$ cat src/rtl/conversor_stdout_bcd.sv
// Sequential binary-to-BCD converter (double dabble, one bit per clock).
// Ports: clk, rst (sync, active-high), dado/inicia in; ocupado, pronto, bcd, negativo out.
module conversor_stdout_bcd #(
  parameter int LARGURA   = 32,
  parameter int DIGITOS   = 10,
  parameter bit COM_SINAL = 1'b1
) (
  input  logic                   clk,
  input  logic                   rst,
  input  logic [LARGURA-1:0]     dado,
  input  logic                   inicia,
  output logic                   ocupado,
  output logic                   pronto,
  output logic [4*DIGITOS-1:0]   bcd,
  output logic                   negativo
);

  localparam int CW = $clog2(LARGURA + 1);
  localparam int BW = 4 * DIGITOS;

  typedef enum logic [1:0] {
    OCIOSO,
    DESLOCA,
    CONCLUI
  } estado_t;

  estado_t            estado_q, estado_d;
  logic [CW-1:0]      cnt_q, cnt_d;
  logic [BW-1:0]      scr_q, scr_d;
  logic [LARGURA-1:0] mag_q, mag_d;
  logic               neg_tmp_q, neg_tmp_d;
  logic [BW-1:0]      bcd_q, bcd_d;
  logic               neg_q, neg_d;
  logic               pronto_q, pronto_d;
  logic               ocupado_q, ocupado_d;

  logic [BW-1:0]      adj;
  logic               aceita;
  logic [LARGURA-1:0] um;

  assign um = {{(LARGURA-1){1'b0}}, 1'b1};

  // add-3 correction applied to every nibble before the shift
  always_comb begin
    adj = '0;
    for (int i = 0; i < DIGITOS; i++) begin
      if (scr_q[4*i +: 4] >= 4'd5)
        adj[4*i +: 4] = scr_q[4*i +: 4] + 4'd3;
      else
        adj[4*i +: 4] = scr_q[4*i +: 4];
    end
  end

  // ocupado_q also covers the cycle after CONCLUI, so a start
  // request coinciding with the pronto pulse is dropped
  assign aceita = (estado_q == OCIOSO) && inicia && !ocupado_q;

  always_comb begin
    estado_d  = estado_q;
    cnt_d     = cnt_q;
    scr_d     = scr_q;
    mag_d     = mag_q;
    neg_tmp_d = neg_tmp_q;
    bcd_d     = bcd_q;
    neg_d     = neg_q;
    pronto_d  = 1'b0;
    ocupado_d = (estado_q != OCIOSO);
    unique case (estado_q)
      OCIOSO: begin
        if (aceita) begin
          if (COM_SINAL && dado[LARGURA-1]) begin
            mag_d     = ~dado + um;
            neg_tmp_d = 1'b1;
          end else begin
            mag_d     = dado;
            neg_tmp_d = 1'b0;
          end
          scr_d     = '0;
          cnt_d     = CW'(LARGURA);
          estado_d  = DESLOCA;
          ocupado_d = 1'b1;
        end
      end
      DESLOCA: begin
        {scr_d, mag_d} = {adj, mag_q} << 1;
        cnt_d = cnt_q - CW'(1);
        if (cnt_q == CW'(1))
          estado_d = CONCLUI;
      end
      CONCLUI: begin
        bcd_d    = scr_q;
        neg_d    = neg_tmp_q;
        pronto_d = 1'b1;
        estado_d = OCIOSO;
      end
      default: estado_d = OCIOSO;
    endcase
  end

  always_ff @(posedge clk) begin
    if (rst) begin
      estado_q  <= OCIOSO;
      cnt_q     <= '0;
      scr_q     <= '0;
      mag_q     <= '0;
      neg_tmp_q <= 1'b0;
      bcd_q     <= '0;
      neg_q     <= 1'b0;
      pronto_q  <= 1'b0;
      ocupado_q <= 1'b0;
    end else begin
      estado_q  <= estado_d;
      cnt_q     <= cnt_d;
      scr_q     <= scr_d;
      mag_q     <= mag_d;
      neg_tmp_q <= neg_tmp_d;
      bcd_q     <= bcd_d;
      neg_q     <= neg_d;
      pronto_q  <= pronto_d;
      ocupado_q <= ocupado_d;
    end
  end

  assign ocupado  = ocupado_q;
  assign pronto   = pronto_q;
  assign bcd      = bcd_q;
  assign negativo = neg_q;

endmodule

$ cat config.mk
export PLATFORM = ihp-sg13g2
export DESIGN_NAME = conversor_stdout_bcd
export DESIGN_NICKNAME = d
export VERILOG_FILES = /design/src/rtl/conversor_stdout_bcd.sv
export SDC_FILE = /design/constraint.sdc
export NUM_CORES = 1
export LEC_CHECK = 0
export ABC_AREA = 1
export BUFFER_PORTS_ARGS = -buffer_cell sg13g2_buf_2
export CORE_MARGIN = 18
export CORE_UTILIZATION = 60
export DETAILED_ROUTE_END_ITERATION = 7
export GPL_TIMING_DRIVEN = 1
export PLACE_DENSITY = 0.95
export SLEW_MARGIN = 20
export SYNTH_ARGS = -nofsm -noshare
export SYNTH_HDL_FRONTEND = slang
export SYNTH_SLANG_ARGS = --single-unit
$ cat constraint.sdc
create_clock -name clk -period 2.7 [get_ports clk]
set_input_delay 0 -clock clk [delete_from_list [all_inputs] [get_ports clk]]
set_output_delay 0 -clock clk [all_outputs]
set_load 0.03 [all_outputs]
After elaboration in Yosys (flattened, before gate mapping)
Cells that the tools add are included.

cells by class
  add/subtract/negate cells = 12
  magnitude comparators = 10
  equality and inequality tests = 5
  muxes and demuxes = 24
  bitwise operators = 1
  reduce and logical (&&, ||, !) cells = 9

operators by type and width
  kind                                                  count
  one-hot mux 40 bit (2 select lines)                   1
  two-way mux 32 bit                                    2
  one-hot mux 32 bit (2 select lines)                   1
  >= comparator 4 x 3 -> 1 bit (second input constant)  10
  two-way mux 40 bit                                    1
  adder 4 x 2 -> 4 bit (second input constant)          9
  two-way mux 4 bit                                     9
  adder 32 x 1 -> 32 bit (second input constant)        1
  NOT 32 bit                                            1
  one-hot mux 6 bit (2 select lines)                    1
  == test 6 x 1 -> 1 bit (second input constant)        1
  two-way mux 6 bit                                     1
  AND reduction 2 bit                                   3
  subtractor 6 x 1 -> 6 bit (second input constant)     1
  two-way mux 1 bit                                     4
  two-way mux 2 bit                                     2
  inequality test 2 bit (second input constant)         2
  one-hot mux 2 bit (2 select lines)                    1
  nonzero test 2 bit                                    2
  adder 3 x 2 -> 3 bit (second input constant)          1
  two-way mux 3 bit                                     1
  == test 2 x 1 -> 1 bit (second input constant)        1
  == test 2 bit (second input constant)                 1
  logical AND 1 bit                                     2
  2 further kinds                                       2

storage, ports and cells
  register bits = 124
  input port bits = 35
  output and inout bits = 43
  word-level logic and storage cells = 70

Depth between registers and ports, before layout
Gate-level depths: netlist of the first run.

  depth in word-level cells = 5
  depth in mapped cells = 13
  mapped depth without buffers = 13

Least setup slack after synthesis of the first run
No wires, ideal clock.

  path kind = in2reg
  start point = input dado[0]
  end point = register mag_q[31]
  library setup time = 0.124 ns
  arrival time = 1.359 ns
  data required time = 2.576 ns
  setup slack = 1.216 ns
  stages = 10
  buffers on the path = 0
  cell sequence = nor2_2 > nand4_1 > nor3_2 > nand4_1 > nor3_2 > nand4_1 > nor3_2 > nand3_1 > nand3b_1 > a21oi_2

on the way
  longest elaborated chain between the ends = 5

ends and longest elaborated chain
  item                                 line  RTL
  from (decl)                          10    input logic [LARGURA-1:0] dado,
  NOT 32 bit                           72    mag_d = ~dado + um;
  adder 32 x 1 -> 32 bit               72
  two-way mux 32 bit                   71    if (COM_SINAL && dado[LARGURA-1]) begin
  two-way mux 32 bit                   70    if (aceita) begin
  one-hot mux 32 bit (2 select lines)  68    unique case (estado_q)
  to (signal assigned)                 115   mag_q <= mag_d;
  to (decl)                            30    logic [LARGURA-1:0] mag_q, mag_d;

Every way passes these cells. The select of a mux whose other input is x is not followed.
A chain may end at the register's enable or synchronous reset.

Worst setup path in the final report of the first run
  start point = input dado[0]
  end point = register mag_q[23]

The elaborated chain is that of the path after synthesis.

==> flow_summary.json, run 1 <==
{
  "status": "complete, but fails checks",
  "violations": "max-fanout violations",
  "drv_fanout": 1,
  "worst_slack_ns": 0.226,
  "switching_share": 0.182,
  "relSlewSlack": 0.848,
  "antenna_cells": 0,
  "p_comb_frac": 0.089,
  "power.leakage_nw": 318,
  "track_usage": 0.107,
  "area_growth_pct": 30.8,
  "timing.rr.start": "estado_q[1]",
  "timing.rr.end": "mag_q[24]",
  "drive_above_1_share": 0.127,
  "wl_metal4_um": 1680,
  "wl_metal3_um": 9480,
  "cp-endpoint": "mag_q[23]",
  "seq_area_frac_synth": 0.541,
  "die_y_um": 173,
  "yosys_warnings": 1,
  "synth_seq_cells": 124,
  "slew_violations": 0,
  "cts.clk_slew.worst_paths_ns": 0.03,
  "antenna_found_initial": 0,
  "p_seq_frac": 0.591,
  "drc_errors": 0,
  "cp-end-kind": "flop",
  "crit_required_ns": 3.01,
  "fmax_mhz": 404,
  "cts_tree": "built",
  "dp_slack_ns": 0.824,
  "drt_iter0_markers": 416,
  "vias": 6210,
  "num_rows": 35,
  "power_density_nw_per_um2": 303,
  "synth_area_leaders": "dfrbpq_1 (54%), o21ai_1 (11%), a21oi_1 (6.1%)",
  "dpl.hpwl_um": 16300,
  "hp-class": "input port to flop",
  "synth_cell_types": 24,
  "ios": 78,
  "gp_congestion": 0.538,
  "layoutNonFillerInstCount": 1051,
  "cp.arrival_ns": 2.78,
  "period_needed_ns": 2.47,
  "io_buffers": 77,
  "first_pass_iters": 4,
  "yosysTopAreaCellShare": 0.541,
  "drt-total-wl_um": 23500,
  "grt_overflow": 0,
  "critPathMaxFanout": 5,
  "whs_ns": 0.0770,
  "grt_max_degree": 17,
  "tightest_slew_ns": 0.381,
  "cp-startpoint": "dado[0]",
  "final_area_um2": 14700,
  "grt_pass1_vias": 5949,
  "tns_ns": 0,
  "rsz0062_at_grt": "false",
  "grt_pass1_wl_um": 37300,
  "fp.dieW_um": 173,
  "wl_metal2_um": 12400,
  "avgSynthCellArea_um2": 15.4,
  "wl_per_cell_um": 22.4,
  "hold_violations": 0,
  "worst-setup-path-type": "input port to flop",
  "finalSetupViolCount": 0,
  "fin_skew_ns": 0.00956,
  "start_kind": "input port",
  "start_util": 0.622,
  "synth_top_area_cell": "dfrbpq_1",
  "nNetsFinal": 1084,
  "rr_worst_depth": 8,
  "internal_power_mw": 3.63,
  "r2r_setup_slack_ns": 0.69,
  "clockBufferDepth": 3,
  "cts_made_buffers": 49,
  "synthTopCellsByCount": "o21ai_1 (132), dfrbpq_1 (124), inv_1 (88)",
  "placed_cell_area_um2": 12900,
  "period_share": 0.916,
  "synth.most_common_cell": "o21ai_1",
  "cts_root_buf": "buf_4",
  "clkPwrFrac": 0.320,
  "clk_latency_ns": 0.43,
  "core-area_um2": 18000,
  "ys.flop_type": "dfrbpq_1",
  "nWellTaps": 0,
  "dp_cells": 944,
  "post_cts_resized": 0,
  "numClockSinks": 124,
  "die-area_um2": 29800,
  "netlist_area_um2": 11200,
  "cap_violations": 0,
  "htreeDepth": 5,
  "avgViaCountPerCell": 5.91,
  "postRouteAntennaNets": 0,
  "p_sw_mw": 0.809,
  "syn_inst": 729,
  "vdd_drop_max_mv": 4.05
}
[power by group through the flow]
| stage | Clock [mW] | Sequential [mW] | Combinational [mW] |
|---|---|---|---|
| 6_report | 1.42 | 2.62 | 0.397 |
| 5_1_grt | 1.52 | 2.63 | 0.434 |
| 4_1_cts | 1.42 | 2.62 | 0.383 |
| 3_5_place_dp | 0 | 2.65 | 0.326 |
| 3_3_place_gp | 0 | 2.64 | 0.314 |
| 2_1_floorplan | 0 | 2.65 | 0.207 |
[per-stage QoR]
| step | power, mW | utilization |
|---|---|---|
| 2_1_floorplan | 2.86 | - |
| 3_3_place_gp | 2.96 | 0.716 |
| 3_5_place_dp | 2.97 | 0.716 |
| 4_1_cts | 4.43 | 0.813 |
| 5_1_grt | 4.58 | 0.814 |
| 6_report | 4.44 | 0.814 |
[cells in the final DEF (no fill, tap or decap), drive strengths merged]
| master | synthesis | layout |
|---|---|---|
| dlygate4sd3 | 0 | 53 |
| and2 | 3 | 3 |
| a21o | 14 | 14 |
| dfrbpq | 124 | 124 |
| xor2 | 4 | 4 |
| buf | 36 | 178 |
| nand2 | 72 | 72 |
| nand3 | 50 | 50 |
| tiehi | 1 | 124 |
| nand3b | 9 | 9 |
| nand2b | 2 | 2 |
| a21oi | 77 | 77 |
| a22oi | 39 | 39 |
| nor3 | 6 | 6 |
| o21ai | 132 | 132 |
| nor2 | 48 | 48 |
| nand4 | 4 | 4 |
| nor4 | 3 | 3 |
| inv | 88 | 92 |
| nor2b | 10 | 10 |
| xnor2 | 7 | 7 |
[worst max-delay path: stages]
cell and delay [ns]:
dlygate4sd3_1 0.36, buf_2 0.09, nor2_2 0.11, nand4_1 0.20
nor3_2 0.18, nand4_1 0.21, nor3_2 0.15, nand4_1 0.28
nor2_1 0.15, nand2b_1 0.11, a21oi_1 0.08, dlygate4sd3_1 0.38
nand3b_1 0.07, dlygate4sd3_1 0.37, nand2_1 0.04
[registers in the layout, summed over array words and instances (netlist names), 2 cells and up]
name      cells
bcd          40
cnt_q         6
scr_q        40
mag_q        32
estado_q      2
[layer usage]
layer   share of wire  track usage  vias to the layer above
Metal1              -            -                     3108
Metal2           0.53        0.289                     2800
Metal3           0.40        0.149                      300
Metal4          0.071      0.00810                        2
Metal5         0.0011            0                        -
[cell type report]
class	count	area (µm²)
flip-flops and latches	124	6070
multi-input cells	480	4400
fillers	675	3360
repair buffers	182	1940
tie cells	124	900
clock buffers	49	856
inverters	88	479
clock inverters	4	21.8
[cells by family (layout without fill, tap and decap cells)]
family | Yosys count | count (layout) | synth area share
simple gates | 207 | 207 | 0.155
other cells | 1 | 124 | 0.000647
compound gates | 262 | 262 | 0.223
buf+inv | 124 | 323 | 0.0661
xor+xnor | 11 | 11 | 0.0142
flops | 124 | 124 | 0.541
[worst min path at each step]
| stage | to | slack (ns) | cells after the start | startpoint |
|---|---|---|---|---|
| 4_1_cts | mag_q[17] | 0.04 | 6 | dado[31] |
| 2_1_floorplan | mag_q[0] | 0.1 | 2 | dado[0] |
| 5_1_grt | mag_q[17] | 0.07 | 6 | dado[31] |
| 6_report | mag_q[17] | 0.08 | 6 | dado[31] |
| 3_3_place_gp | ocupado | 0.17 | 2 | rst |
| 3_5_place_dp | ocupado | 0.17 | 2 | rst |
[repair_timing]
item,CTS,global route
setup buffers,0,1
endpoints found under the setup margin,0,1
hold endpoints to repair,41,0
hold buffers,53,0
Note: power is estimated with default switching activity, not from simulation.
==> run 2, diff against run 1 <==
--- a/config.mk
+++ b/config.mk
@@ -12,6 +12,7 @@
 export DETAILED_ROUTE_END_ITERATION = 7
 export GPL_TIMING_DRIVEN = 1
 export PLACE_DENSITY = 0.95
+export RECOVER_POWER = 25
 export SLEW_MARGIN = 20
 export SYNTH_ARGS = -nofsm -noshare
 export SYNTH_HDL_FRONTEND = slang
==> flow_summary.json, run 2 (synthesis results as in run 1) <==
{
  "cap_violations": 0,
  "fin_util": 0.810,
  "antenna_found_initial": 0,
  "grt_pass1_wl_um": 37300,
  "num_rows": 35,
  "wl_per_cell_um": 22.4,
  "postRouteAntennaNets": 0,
  "rsz0062_at_grt": "false",
  "drc_errors": 0,
  "area_growth_pct": 30.1,
  "clk_latency_ns": 0.43,
  "final_common_cell": "o21ai_1",
  "final_cell_mix": "o21ai_1 (132), dfrbpq_1 (124), tiehi (124), inv_1 (92), buf_1 (91)",
  "track_usage": 0.107,
  "cts_root_buf": "buf_4",
  "nNetsFinal": 1084,
  "avgViaCountPerCell": 5.90,
  "drt_iter0_markers": 427,
  "vdd_drop_max_mv": 5.64,
  "period_share": 0.922,
  "tns_ns": 0,
  "finalSetupViolCount": 0,
  "power_density_nw_per_um2": 304,
  "cts_made_buffers": 49,
  "drv_fanout": 1,
  "dpl.hpwl_um": 16300,
  "io_buffers": 77,
  "numClockSinks": 124,
  "htreeDepth": 5,
  "cts_tree": "built",
  "cp.arrival_ns": 2.79,
  "relSlewSlack": 0.847,
  "fp.dieW_um": 173,
  "violations": "max-fanout violations",
  "drive_above_1_share": 0.0885,
  "status": "complete, but fails checks",
  "ios": 78,
  "tightest_slew_ns": 0.383,
  "crit_required_ns": 3.01,
  "first_pass_iters": 4,
  "gp_congestion": 0.538,
  "die-area_um2": 29800,
  "die_y_um": 173,
  "start_kind": "input port",
  "antenna_cells": 0,
  "core-area_um2": 18000,
  "critPathMaxFanout": 5,
  "nWellTaps": 0,
  "worst-setup-path-type": "input port to flop",
  "cts.clk_slew.worst_paths_ns": 0.03,
  "power.leakage_nw": 316,
  "slew_violations": 0,
  "grt_max_degree": 17,
  "fmax_mhz": 402,
  "cp-end-kind": "flop",
  "grt_overflow": 0,
  "grt_pass1_vias": 5949,
  "clockBufferDepth": 3,
  "hp-class": "input port to flop",
  "period_needed_ns": 2.49,
  "drt-total-wl_um": 23500,
  "post_cts_resized": 0,
  "start_util": 0.622,
  "hold_violations": 0,
  "fin_skew_ns": 0.00837,
  "vias": 6201
}
run 2: cell types whose count changed in the layout (fill, tap and decap cells not counted):
cell / delta
buf_1: +40
buf_2: -40
run 2: critical path, cell delays in order:
cell and delay [ns]:
dlygate4sd3_1 0.36, buf_2 0.09, nor2_2 0.11, nand4_1 0.20
nor3_2 0.18, nand4_1 0.21, nor3_2 0.15, nand4_1 0.29
nor2_1 0.15, nand2b_1 0.11, a21oi_1 0.08, dlygate4sd3_1 0.38
nand3b_1 0.07, dlygate4sd3_1 0.37, nand2_1 0.04
run 2: layer usage:
layer / vias to the layer above / global-route usage / share of wire / wire length [µm]
Metal1: 3106 / - / - / -
Metal2: 2816 / 0.289 / 0.53 / 12400
Metal3: 279 / 0.149 / 0.40 / 9460
Metal4: 0 / 0.00810 / 0.068 / 1610
Metal5: - / 0 / 0 / 0
run 2: path summary, 6_finish.rpt:
path	to	cells after the start	start	slack, ns
min reg2reg	scr_q[18]	2	scr_q[18]	0.30
max	mag_q[23]	15	dado[0]	0.21
min	mag_q[17]	6	dado[31]	0.09
max reg2reg	mag_q[24]	8	estado_q[1]	0.69
run 2: power by group:
part | switching [mW] | internal (mW) | total, mW
clock network | 0.540 | 0.883 | 1.42
logic | 0.242 | 0.152 | 0.394
registers | 0.0290 | 2.59 | 2.62
run 2: layout make-up:
type | instances | area [µm²]
sequential | 124 | 6070
multi-input combinational | 480 | 4400
fill | 705 | 3430
timing repair buffer | 182 | 1870
tie | 124 | 900
clock buffer | 49 | 856
inverter | 88 | 479
clock inverter | 4 | 21.8
run 2: repair_timing:
action,4_1_cts,5_1_grt
endpoints found under the setup margin,0,1
hold endpoints to repair,41,0
hold buffers,53,0
setup buffers,0,1
run 2: metrics by stage:
stage | cells | setup WS [ns] | instance area (µm²) | hold slack [ns] | power (mW)
detailed placement | 944 | 0.824 | 12900 | 0.170 | 2.97
floorplan | 852 | 1.22 | 12100 | 0.0994 | 2.86
finish | 1051 | 0.212 | 14600 | 0.0850 | 4.44
global route | 1051 | 0.0885 | 14600 | 0.0736 | 4.58
global placement | 944 | 0.946 | 12900 | 0.168 | 2.96
CTS | 1050 | 0.281 | 14700 | 0.0445 | 4.43
==> run 3, diff against run 2 <==
--- a/config.mk
+++ b/config.mk
@@ -8,10 +8,10 @@
 export ABC_AREA = 1
 export BUFFER_PORTS_ARGS = -buffer_cell sg13g2_buf_2
 export CORE_MARGIN = 18
-export CORE_UTILIZATION = 60
+export CORE_UTILIZATION = 58
 export DETAILED_ROUTE_END_ITERATION = 7
 export GPL_TIMING_DRIVEN = 1
-export PLACE_DENSITY = 0.95
+export PLACE_DENSITY = 0.93
 export RECOVER_POWER = 25
 export SLEW_MARGIN = 20
 export SYNTH_ARGS = -nofsm -noshare
==> constraint.sdc (replaced) <==
create_clock -name clk -period 2.4 [get_ports clk]
set_input_delay 0 -clock clk [delete_from_list [all_inputs] [get_ports clk]]
set_output_delay 0 -clock clk [all_outputs]
set_load 0.03 [all_outputs]
==> flow_summary.json, run 3 (synthesis results as in run 1) <==
{
  "fin_skew_ns": 0.0190,
  "core-area_um2": 18900,
  "crit_required_ns": 2.63,
  "start_kind": "input port",
  "die_y_um": 175,
  "track_usage": 0.108,
  "start_util": 0.594,
  "cts_tree": "built",
  "numClockSinks": 124,
  "p_comb_frac": 0.069,
  "first_pass_iters": 4,
  "worst_slack_ns": 0.226,
  "whs_ns": 0.160,
  "cp-end-kind": "flop",
  "clkPwrFrac": 0.449,
  "grt_pass1_vias": 5942,
  "nNetsFinal": 1070,
  "power_density_nw_per_um2": 408,
  "tns_ns": 0,
  "power.leakage_nw": 360,
  "hp-class": "input port to flop",
  "worst-setup-path-type": "input port to flop",
  "fmax_mhz": 460,
  "nWellTaps": 0,
  "postRouteAntennaNets": 0,
  "gp_congestion": 0.541,
  "multiInputGateArea_um2": 4400,
  "drive_above_1_share": 0.0906,
  "internal_power_mw": 5.05,
  "clk_latency_ns": 0.37,
  "drc_errors": 0,
  "grt_pass1_wl_um": 38600,
  "io_buffers": 77,
  "dp_slack_ns": 0.576,
  "num_rows": 36,
  "cpMaxStageDelayCell": "dlygate4sd3_1",
  "dpl.hpwl_um": 15900,
  "crit_chain": "dlygate4sd3_1 > buf_2 > nor2_2 > nand4_1 > nor3_2 > nand4_1 > nor3_2 > nand4_1 > o21ai_1 > xnor2_1 > dlygate4sd3_1 > nand2_1 > a21oi_1",
  "slew_violations": 0,
  "cp.arrival_ns": 2.41,
  "rsz0062_at_grt": "false",
  "crit_family": "simple AND/OR/NAND/NOR gates",
  "hold_buffers": 38,
  "crit_top_cell": "nand4_1",
  "area_growth_pct": 33.8,
  "regArea_um2": 6070,
  "vdd_drop_max_mv": 8.26,
  "final_common_cell": "o21ai_1",
  "post_cts_resized": 0,
  "htreeDepth": 5,
  "p_sw_mw": 1.08,
  "tightest_slew_ns": 0.285,
  "die-area_um2": 30700,
  "critPathBufInv": 3,
  "cap_violations": 0,
  "final_cell_mix": "o21ai_1 (132), dfrbpq_1 (124), tiehi (124), inv_1 (92), buf_1 (91)",
  "drt-total-wl_um": 24000,
  "period_share": 0.906,
  "avgViaCountPerCell": 5.88,
  "fin_util": 0.795,
  "grt_max_degree": 17,
  "relSlewSlack": 0.886,
  "drt_iter0_markers": 410,
  "status": "complete, but fails checks",
  "finalSetupViolCount": 0,
  "cts_setup_buffers": 0,
  "final.fill_count": 732,
  "grt_overflow": 0,
  "drv_fanout": 1,
  "critPathMaxFanout": 5,
  "cts_root_buf": "buf_8",
  "wl_per_cell_um": 23.2,
  "p_seq_frac": 0.483,
  "switching_share": 0.176,
  "period_needed_ns": 2.17,
  "fp.dieW_um": 175,
  "wl_metal2_um": 13100,
  "violations": "max-fanout violations",
  "antenna_found_initial": 0,
  "clockBufferDepth": 3,
  "wl_metal4_um": 1320,
  "ios": 78,
  "cts_made_buffers": 49,
  "max_stage_delay_ns": 0.39,
  "hold_violations": 0,
  "cts.clk_slew.worst_paths_ns": 0.02,
  "antenna_cells": 0,
  "wl_metal3_um": 9620,
  "vias": 6095
}
## run 3: changes by cell type in the layout (fill, tap and decap cells not counted), sizes merged
cell	previous run	this run
dlygate4sd3	53	38
buf	178	179
## run 3: layout make-up
cell class,instances,area share
clock buffers,49,0.100
clock inverters,4,0.00145
inverters,88,0.0319
multi-input cells,480,0.293
flip-flops and latches,124,0.405
tie cells,124,0.0599
repair buffers,168,0.109
## run 3: final timing paths
check / from / slack [ns] / end / cells after the start
max: dado[0] / 0.23 / mag_q[18] / 13
min: rst / 0.16 / pronto / 3
max reg2reg: estado_q[1] / 0.70 / scr_q[1] / 8
min reg2reg: scr_q[34] / 0.29 / scr_q[34] / 2
## run 3: metrics by stage
step | total power [mW] | cell area (µm²) | instances
floorplan | 3.22 | 12100 | 852
global placement | 3.33 | 12900 | 946
detailed placement | 3.34 | 12900 | 946
CTS | 6.13 | 15100 | 1037
global route | 6.29 | 15000 | 1037
finish | 6.13 | 15000 | 1037
## run 3: worst register-to-register path, stage delays in order, from the launching register on
cell,delay [ns]
dfrbpq_1,0.20
nor2_1,0.18
inv_1,0.18
nor2_1,0.28
inv_1,0.16
buf_1,0.19
buf_1,0.17
a21o_1,0.15
o21ai_1,0.05
## run 3: power by group through the flow
stage	Sequential (mW)	Combinational [mW]	Clock, mW
6_report	2.96	0.421	2.75
3_5_place_dp	2.98	0.364	0
4_1_cts	2.96	0.410	2.76
5_1_grt	2.96	0.466	2.86
2_1_floorplan	2.98	0.233	0
3_3_place_gp	2.98	0.356	0
## run 3: metal layers
| metal | track usage | share of wire |
|---|---|---|
| Metal2 | 0.296 | 0.54 |
| Metal5 | 0 | 0.00025 |
| Metal3 | 0.148 | 0.40 |
| Metal4 | 0.00636 | 0.055 |
